Note: the PDK is modified. The flow below ran on ASAP7 with modified .lib files, in which the cells' delays, pin capacitances and power were randomly rescaled. The results are therefore not those of the original ASAP7. The other PDK files (.lef, .gds, wire RC) are unchanged.

### config.mk
export PLATFORM = asap7
export DESIGN_NAME = display_scan_controller
export DESIGN_NICKNAME = d
export VERILOG_FILES = /design/src/rtl/display_scan_controller.sv
export SDC_FILE = /design/constraint.sdc
export NUM_CORES = 1
export LEC_CHECK = 0
export BUFFER_PORTS_ARGS = -buffer_cell BUFx2_ASAP7_75t_R
export CAP_MARGIN = 15
export CORE_ASPECT_RATIO = 1.4
export CORE_MARGIN = 0.5
export CORE_UTILIZATION = 50
export CORNER = TC
export DETAILED_ROUTE_END_ITERATION = 8
export GPL_TIMING_DRIVEN = 0
export HOLD_SLACK_MARGIN = 15.0
export PLACE_DENSITY = 0.78
export REMOVE_ABC_BUFFERS = 1
export SYNTH_ARGS = -nofsm -noshare
export SYNTH_HDL_FRONTEND = slang
export SYNTH_SLANG_ARGS = --single-unit
export TC_NLDM_LIB_FILES = /design/modified/asap7sc7p5t_AO_RVT_TT_nldm_211120.lib /design/modified/asap7sc7p5t_INVBUF_RVT_TT_nldm_220122.lib /design/modified/asap7sc7p5t_OA_RVT_TT_nldm_211120.lib /design/modified/asap7sc7p5t_SIMPLE_RVT_TT_nldm_211120.lib /design/modified/asap7sc7p5t_SEQ_RVT_TT_nldm_220123.lib
### constraint.sdc
# times in ps, capacitances in fF
create_clock -name clk -period 170 [get_ports clk]
set_input_delay 17 -clock clk [delete_from_list [all_inputs] [get_ports clk]]
set_output_delay 17 -clock clk [all_outputs]
set_load 3 [all_outputs]
### src/rtl/display_scan_controller.sv
// display_scan_controller
//
// Shares one 4-bit seven-segment decoder between the four digits of a
// multiplexed display. The controller visits slots 0..3 in turn. For each
// slot it puts that slot's nibble on dec_in and pulls the matching anode
// low. Each slot starts with a short all-dark interval so that the previous
// digit does not ghost into the next one. The digit values are captured once
// per frame, so an update made part way through a frame cannot tear.
//
// Ports
//   clk         system clock, rising edge
//   rst         asynchronous reset, active high
//   en          scan enable; while low the display is dark and state idles
//   digits      four nibbles, slot k shows digits[4k+3:4k]
//   digit_en    per-slot lit mask (1 = lit), sampled every cycle
//   dec_in      nibble presented to the shared decoder
//   an          active-low anodes: one-hot-low, or all ones
//   slot        current slot index
//   frame_tick  one-cycle pulse on the final cycle of slot 3
module display_scan_controller #(
    parameter int SCAN_DIV     = 100000,  // cycles per slot, >= 2
    parameter int BLANK_CYCLES = 1000     // dark cycles per slot, < SCAN_DIV
) (
    input  logic        clk,
    input  logic        rst,
    input  logic        en,
    input  logic [15:0] digits,
    input  logic [3:0]  digit_en,
    output logic [3:0]  dec_in,
    output logic [3:0]  an,
    output logic [1:0]  slot,
    output logic        frame_tick
);

    localparam int CW = (SCAN_DIV > 2) ? $clog2(SCAN_DIV) : 1;
    localparam logic [CW-1:0] CNT_LAST   = CW'(SCAN_DIV - 1);
    localparam logic [CW-1:0] CNT_PRE    = CW'(SCAN_DIV - 2);
    localparam logic [CW-1:0] BLANK_LAST = CW'((BLANK_CYCLES > 0) ? BLANK_CYCLES - 1 : 0);
    localparam bit            NO_BLANK   = (BLANK_CYCLES == 0);

    typedef enum logic [1:0] {IDLE, BLANK, DRIVE} state_t;

    // Every slot begins in this state. When no blanking is configured the
    // dark phase is skipped altogether.
    localparam state_t START = NO_BLANK ? DRIVE : BLANK;

    state_t        state;
    logic [CW-1:0] cnt;
    logic [15:0]   snap;
    logic [1:0]    next_slot;

    assign next_slot = slot + 2'd1;

    // Anode pattern for a lit slot. A masked-off slot stays dark.
    function automatic logic [3:0] lit(input logic [1:0] s, input logic [3:0] m);
        return ~((4'b0001 << s) & m);
    endfunction

    always_ff @(posedge clk or posedge rst) begin
        if (rst) begin
            state      <= IDLE;
            cnt        <= '0;
            slot       <= 2'd0;
            snap       <= 16'h0;
            dec_in     <= 4'h0;
            an         <= 4'hF;
            frame_tick <= 1'b0;
        end else begin
            case (state)
                IDLE: begin
                    cnt        <= '0;
                    slot       <= 2'd0;
                    frame_tick <= 1'b0;
                    if (en) begin
                        snap   <= digits;
                        dec_in <= digits[3:0];
                        an     <= NO_BLANK ? lit(2'd0, digit_en) : 4'hF;
                        state  <= START;
                    end else begin
                        dec_in <= 4'h0;
                        an     <= 4'hF;
                    end
                end

                default: begin  // BLANK or DRIVE
                    if (!en) begin
                        // Disable takes priority over a slot boundary.
                        state      <= IDLE;
                        cnt        <= '0;
                        slot       <= 2'd0;
                        dec_in     <= 4'h0;
                        an         <= 4'hF;
                        frame_tick <= 1'b0;
                    end else if (cnt == CNT_LAST) begin
                        cnt        <= '0;
                        slot       <= next_slot;
                        state      <= START;
                        frame_tick <= 1'b0;
                        an         <= NO_BLANK ? lit(next_slot, digit_en) : 4'hF;
                        if (slot == 2'd3) begin
                            // Frame wrap: take a new snapshot and show the
                            // live slot-0 nibble, because snap only updates
                            // at this same edge.
                            snap   <= digits;
                            dec_in <= digits[3:0];
                        end else begin
                            dec_in <= snap[{next_slot, 2'b00} +: 4];
                        end
                    end else begin
                        cnt <= cnt + CW'(1);
                        // Register the pulse so that it lands on the final
                        // cycle of slot 3.
                        frame_tick <= (slot == 2'd3) && (cnt == CNT_PRE);
                        if (state == DRIVE || cnt == BLANK_LAST) begin
                            state <= DRIVE;
                            an    <= lit(slot, digit_en);
                        end else begin
                            an    <= 4'hF;
                        end
                    end
                end
            endcase
        end
    end

endmodule

### asap7_excerpts/config.mk
# From asap7/config.mk (excerpt)
# A value set with ?= is a default, which the design's own settings replace.
export DONT_USE_CELLS          = *x1p*_ASAP7* *xp*_ASAP7*
export DONT_USE_CELLS          += SDF* ICG*
export MIN_ROUTING_LAYER       ?= M2
export MIN_CLK_ROUTING_LAYER   ?= M4
export MAX_ROUTING_LAYER       ?= M7
### asap7_excerpts/tech.lef
# From asap7/lef/asap7_tech_1x_201209.lef (excerpt)
LAYER M2
  TYPE ROUTING ;
  DIRECTION HORIZONTAL ;
  WIDTH 0.018 ;
  PITCH 0.045 0.036 ;
END M2
LAYER M3
  TYPE ROUTING ;
  DIRECTION VERTICAL ;
  PITCH 0.036 ;
  WIDTH 0.018 ;
END M3
LAYER M4
  TYPE ROUTING ;
  DIRECTION HORIZONTAL ;
  PITCH 0.048 ;
  WIDTH 0.024 ;
END M4
LAYER M5
  TYPE ROUTING ;
  DIRECTION VERTICAL ;
  PITCH 0.048 ;
  WIDTH 0.024 ;
END M5
LAYER M6
  TYPE ROUTING ;
  DIRECTION HORIZONTAL ;
  PITCH 0.064 ;
  WIDTH 0.032 ;
END M6
LAYER M7
  TYPE ROUTING ;
  DIRECTION VERTICAL ;
  PITCH 0.064 ;
  WIDTH 0.032 ;
  TYPE ROUTING ;
  DIRECTION VERTICAL ;
END M7
# From asap7/lef/asap7sc7p5t_28_R_1x_220121a.lef (excerpt)
SITE asap7sc7p5t
  CLASS CORE ;
  SIZE 0.054 BY 0.270 ;
END asap7sc7p5t
### asap7_excerpts/setRC.tcl
# From asap7/setRC.tcl (excerpt)
# Resistance in kohm and capacitance in fF, per um of wire. Final timing uses extracted values instead.
set_layer_rc -layer M2 -resistance 4.62311E-02 -capacitance 1.84542E-01
set_layer_rc -layer M3 -resistance 3.63251E-02 -capacitance 1.53955E-01
set_layer_rc -layer M4 -resistance 2.03083E-02 -capacitance 1.89434E-01
set_layer_rc -layer M5 -resistance 1.93005E-02 -capacitance 1.71593E-01
set_layer_rc -layer M6 -resistance 1.18619E-02 -capacitance 1.76146E-01
set_layer_rc -layer M7 -resistance 1.25311E-02 -capacitance 1.47030E-01
set_wire_rc -signal -resistance 3.23151E-02 -capacitance 1.73323E-01
set_wire_rc -clock -resistance 5.13971E-02 -capacitance 1.44549E-01
### asap7_excerpts/modified/cells.lib
/* Modified .lib (not the original ASAP7 values) */
/* Excerpt of the modified library that the flow read. It holds, for a selection of cell families,
   the type with the most instances after synthesis of run 1. It also covers part of the worst setup
   path after synthesis of run 1. Delay tables are given for some arcs of that path, cut to the rows
   and columns near its slews and loads. Further tables are examples, with their first few index
   points only. All files have the units and conditions of the first. Other cells, attributes and
   tables are omitted. */
/* /design/modified/asap7sc7p5t_AO_RVT_TT_nldm_211120.lib (modified) */
library (asap7sc7p5t_AO_RVT_TT_nldm_211120) {
  delay_model : table_lookup;
  capacitive_load_unit (1,ff);
  leakage_power_unit : "1pW";
  time_unit : "1ps";
  voltage_unit : "1V";
  nom_voltage : 0.7;
  lu_table_template (delay_template_7x7_x1) {
    variable_1 : input_net_transition;
    variable_2 : total_output_net_capacitance;
  }
  cell (AO21x1_ASAP7_75t_R) {
    area : 0.08748;
    leakage_power () {
      value : 75.2265;
    }
    pin (Y) {
      direction : output;
      function : "(A1 * A2) + (B)";
      max_capacitance : 46.08;
      timing () {
        related_pin : "A2";
        timing_sense : positive_unate;
        timing_type : combinational;
        cell_rise (delay_template_7x7_x1) {
          index_1 ("5, 10");
          index_2 ("0.72, 1.44");
          values ( \
            "10.9225, 13.0683", \
            "11.914, 14.0555" \
          );
        }
      }
    }
    pin (A1) {
      direction : input;
      capacitance : 0.405898;
    }
    pin (A2) {
      direction : input;
      capacitance : 0.416115;
    }
    pin (B) {
      direction : input;
      capacitance : 0.416638;
    }
  }
}
/* /design/modified/asap7sc7p5t_INVBUF_RVT_TT_nldm_220122.lib (modified) */
library (asap7sc7p5t_INVBUF_RVT_TT_nldm_211120) {
  lu_table_template (delay_template_7x7_x1) {
    variable_1 : input_net_transition;
    variable_2 : total_output_net_capacitance;
  }
  cell (BUFx2_ASAP7_75t_R) {
    area : 0.0729;
    leakage_power () {
      value : 65.4845;
    }
    pin (Y) {
      direction : output;
      function : "A";
      max_capacitance : 92.16;
    }
    pin (A) {
      direction : input;
      capacitance : 0.577021;
    }
  }
  cell (BUFx3_ASAP7_75t_R) {
    area : 0.08748;
    pin (Y) {
      direction : output;
      function : "A";
      max_capacitance : 92.16;
      timing () {
        related_pin : "A";
        timing_sense : positive_unate;
        timing_type : combinational;
        cell_rise (delay_template_7x7_x1) {
          index_1 ("5, 10");
          index_2 ("1.44, 2.88");
          values ( \
            "9.96834, 11.5329", \
            "11.1202, 12.677" \
          );
        }
      }
    }
    pin (A) {
      direction : input;
      capacitance : 0.679957;
    }
  }
  cell (BUFx6f_ASAP7_75t_R) {
    area : 0.1458;
    pin (Y) {
      direction : output;
      function : "A";
      max_capacitance : 184.32;
      timing () {
        related_pin : "A";
        timing_sense : positive_unate;
        timing_type : combinational;
        cell_rise (delay_template_7x7_x1) {
          index_1 ("20, 40, 80");
          index_2 ("2.88, 5.76");
          values ( \
            "12.8216, 14.3859", \
            "16.0617, 17.674", \
            "20.4797, 22.1677" \
          );
        }
      }
    }
    pin (A) {
      direction : input;
      capacitance : 1.2991;
    }
  }
  cell (INVx1_ASAP7_75t_R) {
    area : 0.04374;
    leakage_power () {
      value : 33.2532;
    }
    pin (Y) {
      direction : output;
      function : "!A";
      max_capacitance : 46.08;
      timing () {
        related_pin : "A";
        timing_sense : negative_unate;
        timing_type : combinational;
        cell_rise (delay_template_7x7_x1) {
          index_1 ("5, 10");
          index_2 ("0.72, 1.44");
          values ( \
            "5.38758, 7.67618", \
            "6.7855, 9.0604" \
          );
        }
      }
    }
    pin (A) {
      direction : input;
      capacitance : 0.452547;
    }
  }
}
/* /design/modified/asap7sc7p5t_OA_RVT_TT_nldm_211120.lib (modified) */
library (asap7sc7p5t_OA_RVT_TT_nldm_211120) {
  lu_table_template (delay_template_7x7_x1) {
    variable_1 : input_net_transition;
    variable_2 : total_output_net_capacitance;
  }
  cell (OA21x2_ASAP7_75t_R) {
    area : 0.10206;
    leakage_power () {
      value : 80.0199;
    }
    pin (Y) {
      direction : output;
      function : "(A1 * B) + (A2 * B)";
      max_capacitance : 92.16;
      timing () {
        related_pin : "A1";
        timing_sense : positive_unate;
        timing_type : combinational;
        cell_rise (delay_template_7x7_x1) {
          index_1 ("5, 10");
          index_2 ("1.44, 2.88, 5.76");
          values ( \
            "13.6727, 16.0633, 20.2125", \
            "14.6585, 17.0475, 21.1916" \
          );
        }
      }
    }
    pin (A1) {
      direction : input;
      capacitance : 0.504762;
    }
    pin (A2) {
      direction : input;
      capacitance : 0.532251;
    }
    pin (B) {
      direction : input;
      capacitance : 0.521115;
    }
  }
}
/* /design/modified/asap7sc7p5t_SIMPLE_RVT_TT_nldm_211120.lib (modified) */
library (asap7sc7p5t_SIMPLE_RVT_TT_nldm_211120) {
  lu_table_template (delay_template_7x7_x1) {
    variable_1 : input_net_transition;
    variable_2 : total_output_net_capacitance;
  }
  power_lut_template (power_template_7x7_x1) {
    variable_1 : input_transition_time;
    variable_2 : total_output_net_capacitance;
  }
  cell (AND3x1_ASAP7_75t_R) {
    area : 0.08748;
    leakage_power () {
      value : 59.4484;
    }
    pin (Y) {
      direction : output;
      function : "(A * B * C)";
      max_capacitance : 46.08;
      timing () {
        related_pin : "A";
        timing_sense : positive_unate;
        timing_type : combinational;
        cell_rise (delay_template_7x7_x1) {
          index_1 ("5, 10, 20");
          index_2 ("0.72, 1.44, 2.88");
          values ( \
            "10.7326, 12.5859, 15.7556", \
            "11.3675, 13.2441, 16.3773", \
            "12.7719, 14.5945, 17.7586" \
          );
        }
      }
      internal_power () {
        related_pin : "C";
        rise_power (power_template_7x7_x1) {
          index_1 ("5, 10, 20");
          index_2 ("0.72, 1.44, 2.88");
          values ( \
            "0.133648, 0.139478, 0.145744", \
            "0.129253, 0.134816, 0.14112", \
            "0.122774, 0.127821, 0.130952" \
          );
        }
      }
    }
    pin (A) {
      direction : input;
      capacitance : 0.560267;
    }
    pin (B) {
      direction : input;
      capacitance : 0.525364;
    }
    pin (C) {
      direction : input;
      capacitance : 0.524675;
    }
  }
  cell (NAND2x1_ASAP7_75t_R) {
    area : 0.08748;
    leakage_power () {
      value : 60.2154;
    }
    pin (Y) {
      direction : output;
      function : "(!A) + (!B)";
      max_capacitance : 46.08;
      internal_power () {
        related_pin : "B";
        rise_power (power_template_7x7_x1) {
          index_1 ("5, 10");
          index_2 ("0.72, 1.44, 2.88");
          values ( \
            "0.248186, 0.258058, 0.266054", \
            "0.238422, 0.246157, 0.255104" \
          );
        }
      }
    }
    pin (A) {
      direction : input;
      capacitance : 1.00999;
    }
    pin (B) {
      direction : input;
      capacitance : 1.01014;
    }
  }
  cell (NAND2x2_ASAP7_75t_R) {
    area : 0.1458;
    pin (Y) {
      direction : output;
      function : "(!A) + (!B)";
      max_capacitance : 92.16;
      timing () {
        related_pin : "B";
        timing_sense : negative_unate;
        timing_type : combinational;
        cell_rise (delay_template_7x7_x1) {
          index_1 ("5, 10, 20");
          index_2 ("2.88, 5.76");
          values ( \
            "10.9392, 16.5265", \
            "12.545, 18.0691", \
            "15.9041, 21.4333" \
          );
        }
      }
    }
    pin (A) {
      direction : input;
      capacitance : 1.96049;
    }
    pin (B) {
      direction : input;
      capacitance : 2.08031;
    }
  }
  cell (NOR2x1_ASAP7_75t_R) {
    area : 0.08748;
    leakage_power () {
      value : 47.5964;
    }
    pin (Y) {
      direction : output;
      function : "(!A * !B)";
      max_capacitance : 46.08;
      timing () {
        related_pin : "A";
        timing_sense : negative_unate;
        timing_type : combinational;
        cell_rise (delay_template_7x7_x1) {
          index_1 ("5, 10");
          index_2 ("0.72, 1.44, 2.88");
          values ( \
            "7.88173, 10.2644, 14.9582", \
            "9.15863, 11.5601, 16.2783" \
          );
        }
      }
    }
    pin (A) {
      direction : input;
      capacitance : 1.0314;
    }
    pin (B) {
      direction : input;
      capacitance : 1.0477;
    }
  }
  cell (OR4x1_ASAP7_75t_R) {
    area : 0.10206;
    leakage_power () {
      value : 63.0671;
    }
    pin (Y) {
      direction : output;
      function : "(A) + (B) + (C) + (D)";
      max_capacitance : 46.08;
    }
    pin (A) {
      direction : input;
      capacitance : 0.536558;
    }
    pin (B) {
      direction : input;
      capacitance : 0.496669;
    }
    pin (C) {
      direction : input;
      capacitance : 0.492999;
    }
    pin (D) {
      direction : input;
      capacitance : 0.510509;
    }
  }
  cell (OR5x1_ASAP7_75t_R) {
    area : 0.11664;
    pin (Y) {
      direction : output;
      function : "(A) + (B) + (C) + (D) + (E)";
      max_capacitance : 46.08;
      timing () {
        related_pin : "B";
        timing_sense : positive_unate;
        timing_type : combinational;
        cell_fall (delay_template_7x7_x1) {
          index_1 ("10, 20");
          index_2 ("0.72, 1.44, 2.88");
          values ( \
            "19.8457, 22.0264, 25.5017", \
            "20.8643, 23.0472, 26.5262" \
          );
        }
      }
    }
    pin (A) {
      direction : input;
      capacitance : 0.464995;
    }
    pin (B) {
      direction : input;
      capacitance : 0.4227;
    }
    pin (C) {
      direction : input;
      capacitance : 0.421205;
    }
    pin (D) {
      direction : input;
      capacitance : 0.421772;
    }
    pin (E) {
      direction : input;
      capacitance : 0.45535;
    }
  }
  cell (TIEHIx1_ASAP7_75t_R) {
    area : 0.04374;
    leakage_power () {
      value : 0.666393;
    }
    pin (H) {
      direction : output;
      function : "1";
    }
  }
  cell (XNOR2x2_ASAP7_75t_R) {
    area : 0.16038;
    leakage_power () {
      value : 99.3455;
    }
    pin (Y) {
      direction : output;
      function : "(A * B) + (!A * !B)";
      max_capacitance : 92.16;
      timing () {
        related_pin : "A";
        timing_sense : positive_unate;
        timing_type : combinational;
        when : "B";
        cell_rise (delay_template_7x7_x1) {
          index_1 ("5, 10, 20");
          index_2 ("1.44, 2.88, 5.76");
          values ( \
            "18.3222, 21.4143, 26.7245", \
            "19.2882, 22.3799, 27.6912", \
            "21.1692, 24.2507, 29.5421" \
          );
        }
      }
    }
    pin (A) {
      direction : input;
      capacitance : 0.758671;
    }
    pin (B) {
      direction : input;
      capacitance : 0.733471;
    }
  }
}
/* /design/modified/asap7sc7p5t_SEQ_RVT_TT_nldm_220123.lib (modified) */
library (asap7sc7p5t_SEQ_RVT_TT_nldm_220123) {
  lu_table_template (delay_template_7x7) {
    variable_1 : input_net_transition;
    variable_2 : total_output_net_capacitance;
  }
  power_lut_template (passive_power_template_7x1) {
    variable_1 : input_transition_time;
  }
  cell (DFFASRHQNx1_ASAP7_75t_R) {
    area : 0.37908;
    leakage_power () {
      value : 106.765;
    }
    pin (QN) {
      direction : output;
      function : "IQN";
      max_capacitance : 46.08;
      timing () {
        related_pin : "CLK";
        timing_sense : non_unate;
        timing_type : rising_edge;
        cell_rise (delay_template_7x7) {
          index_1 ("5, 10, 20");
          index_2 ("2.88, 5.76, 11.52");
          values ( \
            "42.251, 51.4207, 67.2015", \
            "43.3748, 52.545, 68.3261", \
            "45.561, 54.7281, 70.5224" \
          );
        }
      }
    }
    pin (CLK) {
      direction : input;
      capacitance : 0.342545;
      internal_power () {
        when : "(!D * !RESETN * !SETN * !QN)";
        rise_power (passive_power_template_7x1) {
          index_1 ("5, 10");
          values ( \
            "0.309736, 0.306365" \
          );
        }
      }
    }
    pin (D) {
      direction : input;
      capacitance : 0.415642;
    }
    pin (RESETN) {
      direction : input;
      capacitance : 0.547445;
    }
    pin (SETN) {
      direction : input;
      capacitance : 0.798793;
    }
    ff (IQN,IQNN) {
      clear : "!SETN";
      clocked_on : "CLK";
      next_state : "!D";
      preset : "!RESETN";
    }
  }
}
(results with the modified .lib)
* Cells and area after synthesis of run 1, for the excerpt's cell types *
cells by type
  cell                           count  total area (um2)
  DFFASRHQNx1                    42     15.921
  INVx1                          36     1.575
  AND3x1                         32     2.799
  NAND2x1                        24     2.100
  AO21x1                         16     1.400
  BUFx2                          14     1.021
  OR4x1                          11     1.123
  OA21x2                         9      0.919
  BUFx3                          8      0.700
  OR5x1                          4      0.467
  NOR2x1                         3      0.262
  XNOR2x2                        2      0.321
  BUFx6f                         2      0.292
  NAND2x2                        1      0.146
  TIEHIx1                        1      0.044
  types not in the excerpt (11)  38     4.141
  total                          243    33.228

* Worst setup path after synthesis of run 1, arc by arc *
OpenSTA, ideal clock, no wires.

start of the path
  path kind = reg-to-reg
  launch clock arrival = 0.0 ps

arc by arc
  cell         pins       transitions   input slew (ps)  fanout  load (fF)  arc delay (ps)  output arrival (ps)
  DFFASRHQNx1  CLK -> QN  rise -> rise  0.0              5       3.53       43.2            43.2
  NAND2x1      A -> Y     rise -> fall  29.1             1       0.46       10.1            53.3
  OR5x1        E -> Y     fall -> fall  10.4             5       2.63       27.4            80.8
  OR5x1        B -> Y     fall -> fall  14.3             1       1.30       22.0            102.8
  BUFx6f       A -> Y     fall -> fall  9.9              8       5.83       13.0            115.8
  NAND2x2      B -> Y     fall -> rise  7.4              7       3.79       13.5            129.2
  BUFx6f       A -> Y     rise -> rise  26.9             6       2.50       13.7            143.0
  AO21x1       A2 -> Y    rise -> rise  5.6              1       0.68       10.9            153.9
  BUFx3        A -> Y     rise -> rise  6.9              1       0.42       9.3             163.2

at the end point
  arrival = 163.2 ps
  data required time = 158.3 ps
  path slack = -4.9 ps

(results with the modified .lib)
==> flow_summary.yaml, run 1 <==
floorplan:
  initial_core_util_pct: 51.7
  core_sq_um: 64.3
  fp.dieW_microns: 7.89
  ioPinCount: 34
  die_y_microns: 10.6
  rows: 35
  dieArea_sq_um: 84.0
clocking:
  clk_pin_slew_ps: 21
  clockBufferDepth: 2
  cts_tree: "built"
  numClockSinks: 42
  clock_latency_ps: 34
  root_buffer: "BUFx2"
  numCtsBuffers: 5
  htreeDepth: 2
placement:
  numPortBuffers: 33
  place_hpwl_microns: 385
  gp_routability_congestion: 0.493
timing:
  tightestPinTransition_ps: 224
  fin_setup_tns_ps: 0
  min_period_ps: 167
  slew_headroom_pct: 30.0
  finClkSkew_ps: 4.04
  finalSetupViolCount: 0
  post-route-period-util_pct: 98.4
  final_max_slew_viol_count: 0
  hold_viol: 0
  fmax_ghz: 5.98
synthesis:
  synth_comb_area_leader: "simple AND/OR/NAND/NOR gates"
  ys_types: 26
  synthArstFlopShare_pct: 100
  synthAdderAreaFrac_pct: 0
  synth_cells: 243
  synthTopCellsByArea: "DFFASRHQNx1 (48%), AND3x1 (8.4%), NAND2x1 (6.3%)"
  yosys-top-cells-count: "DFFASRHQNx1 (42), INVx1 (36), AND3x1 (32)"
  synth.most_common_cell: "DFFASRHQNx1"
  synth-main-ff-cell: "DFFASRHQNx1"
  avgSynthCellArea_sq_um: 0.137
  yosysWarnings: 1
  ys_seq_elements: 42
  yosysTopAreaCell: "DFFASRHQNx1"
  synth_top_area_share_pct: 47.9
  synth_area_sq_um: 33.2
  ys_seq_area_share_pct: 47.9
  synth_xor_area_share_pct: 1.93
  yosys.area_share.simple_pct: 28.1
  synth-compound-area-share_pct: 11.1
final_layout:
  nNetsFinal: 390
  diodes: 0
  syn_to_final_growth_pct: 31.8
  drive_above_1_share_pct: 37.8
pwr:
  ir_worst_vdd_v: 0.00397
  power_mw: 0.603
  p_leak_nw: 16.5
  power.density_nw_per_um2: 13800
worst_setup_path:
  cp_max_fo: 3
  cp.arrival_ps: 189
  cp_common_cell: "OR4x1"
  required_ps: 191
  end_kind: "flop"
  critPathSlowestCell: "DFFASRHQNx1"
  path_cells: "BUFx3 > OR4x1 > OR4x1 > OR4x1 > XOR2x2 > AND2x2"
  max_stage_delay_ps: 45
  critPathLaunchType: "flop"
  critPathKind: "flop to flop"
grt:
  grt_max_degree: 43
  grt-ovfl-total: 0
  grt_pass1_vias: 2336
  grt_pass1_wl_microns: 1010
  grt_util_all_layers_pct: 9.76
drt:
  wl_per_cell_microns: 1.43
  viasPerCell: 5.77
  drt_wl_total_microns: 625
  dr.first_iter.drc_count: 44
  dr_total_vias: 2528
  first_pass_iters: 3
  drtAntennaViolNets: 0
  drc: 0
worst_hold_path:
  hold_path_class: "input pin to flop"
run_status:
  status: "completed"
run:
  cap_viol_max_count: 0
[routing by layer]
| metal | global-route usage (%) | wire (microns) | up-vias |
|---|---|---|---|
| M6 | 0 | 0 | 0 |
| M5 | 4.16 | 28 | 0 |
| M4 | 2.17 | 52 | 34 |
| M2 | 19.3 | 195 | 1339 |
| M7 | 0 | 0 | - |
| M1 | - | - | 1007 |
| M3 | 21.8 | 348 | 148 |
[cells in the final DEF, fill, tap and decap left out]
cell and count:
DFFASRHQNx1 42, BUFx2 80, OR5x2 1, OR4x1 10, BUFx5 1, INVx1 37
XOR2x2 2, NAND2x2 2, OA21x2 9, NOR3x1 1, NOR2x1 3, OR5x1 3
AND2x2 6, NAND2x1 24, BUFx4f 2, TIEHIx1 42, AND4x1 2, XNOR2x2 2
AO32x1 2, BUFx6f 1, AO21x1 16, NAND3x1 2, OR3x1 9, OA31x2 3
BUFx3 20, AND3x1 32, OA211x2 4, OAI21x1 4, OR4x2 1, OR2x2 5
[sequential cells by signal, indices dropped and copies added (netlist names)]
signal      count
cnt            17
frame_tick      1
snap           12
state           2
slot            2
an              4
dec_in          4
[repair_timing]
| item | in CTS | in global routing |
|---|---|---|
| resized for setup | 3 | 1 |
| cloned | 2 | 1 |
| pin swaps | 3 | 7 |
| hold endpoints to repair | 29 | 4 |
| setup buffers | 7 | 15 |
| hold buffers | 38 | 4 |
| endpoints found under the setup margin | 24 | 18 |
[layout make-up]
type                       count  area [sq um]
fill                         338          20.5
sequential                    42          15.9
multi-input combinational    143          14.3
timing repair buffer          97          7.48
tap                           70          2.04
tie                           42          1.84
inverter                      36          1.57
clock buffer                   7         0.598
clock inverter                 1        0.0437
[cells by family (layout without fill, tap and decap cells)]
group           Yosys count  count (layout)
compound gates           36              38
simple gates            100             101
other cells               1              42
flops                    42              42
buf+inv                  60             141
xor+xnor                  4               4
[path summary, 6_finish.rpt]
path | startpoint | to | slack, ps | cells past startpoint
worst max-delay path | cnt[5]$_DFF_PP0_ | cnt[16]$_DFF_PP0_ | 3 | 6
worst min-delay path | en | cnt[1]$_DFF_PP0_ | 17 | 4
worst max register to register | cnt[5]$_DFF_PP0_ | cnt[16]$_DFF_PP0_ | 3 | 6
worst min register to register | cnt[2]$_DFF_PP0_ | cnt[2]$_DFF_PP0_ | 44 | 2
max in group asynchronous | rst | an[0]$_DFF_PP1_ | 58 | 2
min in group asynchronous | rst | cnt[9]$_DFF_PP0_ | 44 | 2
[metrics by stage]
step	utilization, %	instance area, sq um	setup WS, ps	instances	hold WS, ps
after detailed placement	58.3	37.5	-34.7	363	31.9
after global placement	58.3	37.5	-33.5	363	31.8
after global routing	68.1	43.8	-0.0269	438	15.2
after floorplan	-	33.0	-9.28	260	15.7
final	68.1	43.8	2.65	438	16.6
after CTS	65.1	41.9	-0.496	418	15.3
[critical path: cells and delay by family, from the launching register on]
kind	cells	cell delay, ps
flops	1	45
xor+xnor	1	26
buf+inv	1	15
simple gates	4	68
[power breakdown]
group,leakage [nW],internal [mW],total (mW),switching (mW)
sequential,2.47,0.262,0.271,0.00987
clock,0.319,0.0918,0.170,0.0780
combinational,13.7,0.105,0.162,0.0569
total,16.5,0.458,0.603,0.145
(Power assumes the default switching activity.)
==> inputs of run 2 (changes only) <==
Settings changed: CORE_UTILIZATION 50 to 35, PLACE_DENSITY 0.78 to 0.6.
(results with the modified .lib)
==> run 2 against run 1 <==
Effect of this change: fmax up 0.43%; wire length up 2.4%; critical path depth up 1; final area up 0.63%; sequential power about the same; combinational power up 2%; final cell count up 3.0%; critical path type unchanged.
==> flow_summary.yaml, run 2 (same netlist as run 1, synthesis figures left out) <==
pwr:
  sw_frac_of_total_pct: 22.3
  power.density_nw_per_um2: 14500
  power_mw: 0.639
  p_seq_share_pct: 42.7
  p_comb_share_pct: 25.9
  ir_worst_vdd_v: 0.00489
  p_leak_nw: 16.2
  power.internal_mw: 0.497
  p_switching_mw: 0.142
  pwr-share-clk_pct: 31.4
final_layout:
  top_register: "cnt"
  diodes: 0
  multi_input_comb_area_sq_um: 14.1
  final_common_cell: "BUFx2"
  fin_cells: 451
  final_cell_mix: "BUFx2 (80), DFFASRHQNx1 (42), TIEHIx1 (42)"
  syn_to_final_growth_pct: 32.6
  fin_util_pct: 47.7
  final-seq-area_sq_um: 15.9
  largest_reg_flops: 17
  drive_above_1_share_pct: 37.9
  design_area_sq_um: 44.1
  nNetsFinal: 390
  reg.largest.list: "cnt x17, snap x12"
  filler_cell_count: 524
drt:
  drt_wl_total_microns: 640
  routed-wl-m4_microns: 36
  wl_m3_microns: 359
  viasPerCell: 5.57
  wl_per_cell_microns: 1.42
  dr.first_iter.drc_count: 42
  drc: 0
  drt-m2-wl_microns: 225
  dr_total_vias: 2512
  drtAntennaViolNets: 0
  first_pass_iters: 2
floorplan:
  ioPinCount: 34
  initial_core_util_pct: 35.9
  core_sq_um: 92.5
  dieArea_sq_um: 116
  die_y_microns: 12.5
  fp.dieW_microns: 9.23
  rows: 42
clocking:
  clock_latency_ps: 35
  htreeDepth: 2
  root_buffer: "BUFx4"
  numClockSinks: 42
  cts_tree: "built"
  clk_pin_slew_ps: 13
  numCtsBuffers: 5
  clockBufferDepth: 2
run_status:
  status: "completed"
grt:
  grt_pass1_wl_microns: 1020
  busiest_layer: "M3"
  grt-ovfl-total: 0
  m3_usage_pct: 15.9
  grtUsagem2_pct: 13.3
  use_m4_pct: 1.92
  grt_pass1_vias: 2345
  grt_max_degree: 43
  grt_util_all_layers_pct: 6.95
worst_setup_path:
  crit_buf_inv: 2
  cp_common_cell: "NAND2x1"
  cp_max_fo: 6
  cp.arrival_ps: 191
  critPathLaunchType: "flop"
  required_ps: 194
  critPathSlowestCell: "DFFASRHQNx1"
  end_kind: "flop"
  max_stage_delay_ps: 46
  critPathKind: "flop to flop"
  path_cells: "NAND2x1 > OR5x1 > BUFx3 > OA31x2 > BUFx6f > NAND2x1 > OA21x2"
  critPathTopFamily: "simple AND/OR/NAND/NOR gates"
timing:
  finClkSkew_ps: 2.52
  tightestPinTransition_ps: 224
  fmax_ghz: 6.00
  fin_setup_tns_ps: 0
  whs_ps: 16.3
  finalSetupViolCount: 0
  min_period_ps: 167
  rsz0062_at_grt: "true"
  final_max_slew_viol_count: 0
  hold_viol: 0
  slew_headroom_pct: 30.1
  timing.final.ws_setup_ps: 3.36
  post-route-period-util_pct: 98.0
placement:
  place_hpwl_microns: 401
  dpl_cell_area_sq_um: 37.9
  place_ws_ps: -36.4
  dp.cells: 377
  gp_routability_congestion: 0.543
  numPortBuffers: 33
worst_hold_path:
  hold_path_class: "input pin to flop"
run:
  cap_viol_max_count: 0
[run 2: per-layer routing]
metal | vias up | part of all wire, %
M7 | - | 0
M6 | 0 | 0
M3 | 117 | 56
M5 | 0 | 3.0
M2 | 1362 | 35
M1 | 1003 | -
M4 | 30 | 5.6
[run 2: power groups by stage]
stage / logic, mW / clock network, mW / registers (mW)
2_1_floorplan: 0.0999 / 0 / 0.277
3_3_place_gp: 0.128 / 0 / 0.279
3_5_place_dp: 0.128 / 0 / 0.279
4_1_cts: 0.164 / 0.206 / 0.273
5_1_grt: 0.173 / 0.212 / 0.274
6_report: 0.166 / 0.201 / 0.273
[run 2: final timing paths]
| check | from | to | slack (ps) | cells past startpoint |
|---|---|---|---|---|
| max | cnt[5]$_DFF_PP0_ | dec_in[1]$_DFFE_PP0P_ | 3 | 7 |
| min in group asynchronous | rst | cnt[15]$_DFF_PP0_ | 44 | 2 |
| max in group asynchronous | rst | an[2]$_DFF_PP1_ | 60 | 2 |
| max reg2reg | cnt[5]$_DFF_PP0_ | dec_in[1]$_DFFE_PP0P_ | 3 | 7 |
| min | digits[5] | snap[5]$_DFFE_PP0P_ | 16 | 4 |
| min reg2reg | dec_in[0]$_DFFE_PP0P_ | dec_in[0]$_DFFE_PP0P_ | 46 | 2 |
[run 2: cell type report]
type | instances | area share [%]
Clock buffer | 7 | 1.69
Timing Repair Buffer | 98 | 16.9
Tap cell | 84 | 5.56
Multi-Input combinational cell | 142 | 31.9
Tie cell | 42 | 4.17
Sequential cell | 42 | 36.1
Inverter | 36 | 3.57
[run 2: tightest hold or removal path, stage by stage]
cell    delay, ps
BUFx2          10
BUFx2          11
BUFx2          10
AO21x1         12
[run 2: what timing repair did]
| item | in CTS | in global routing |
|---|---|---|
| endpoints found under the setup margin | 22 | 14 |
| cloned | 2 | 0 |
| hold endpoints to repair | 29 | 2 |
| resized for setup | 3 | 0 |
| pin swaps | 4 | 6 |
| hold buffers | 45 | 2 |
| setup buffers | 9 | 9 |
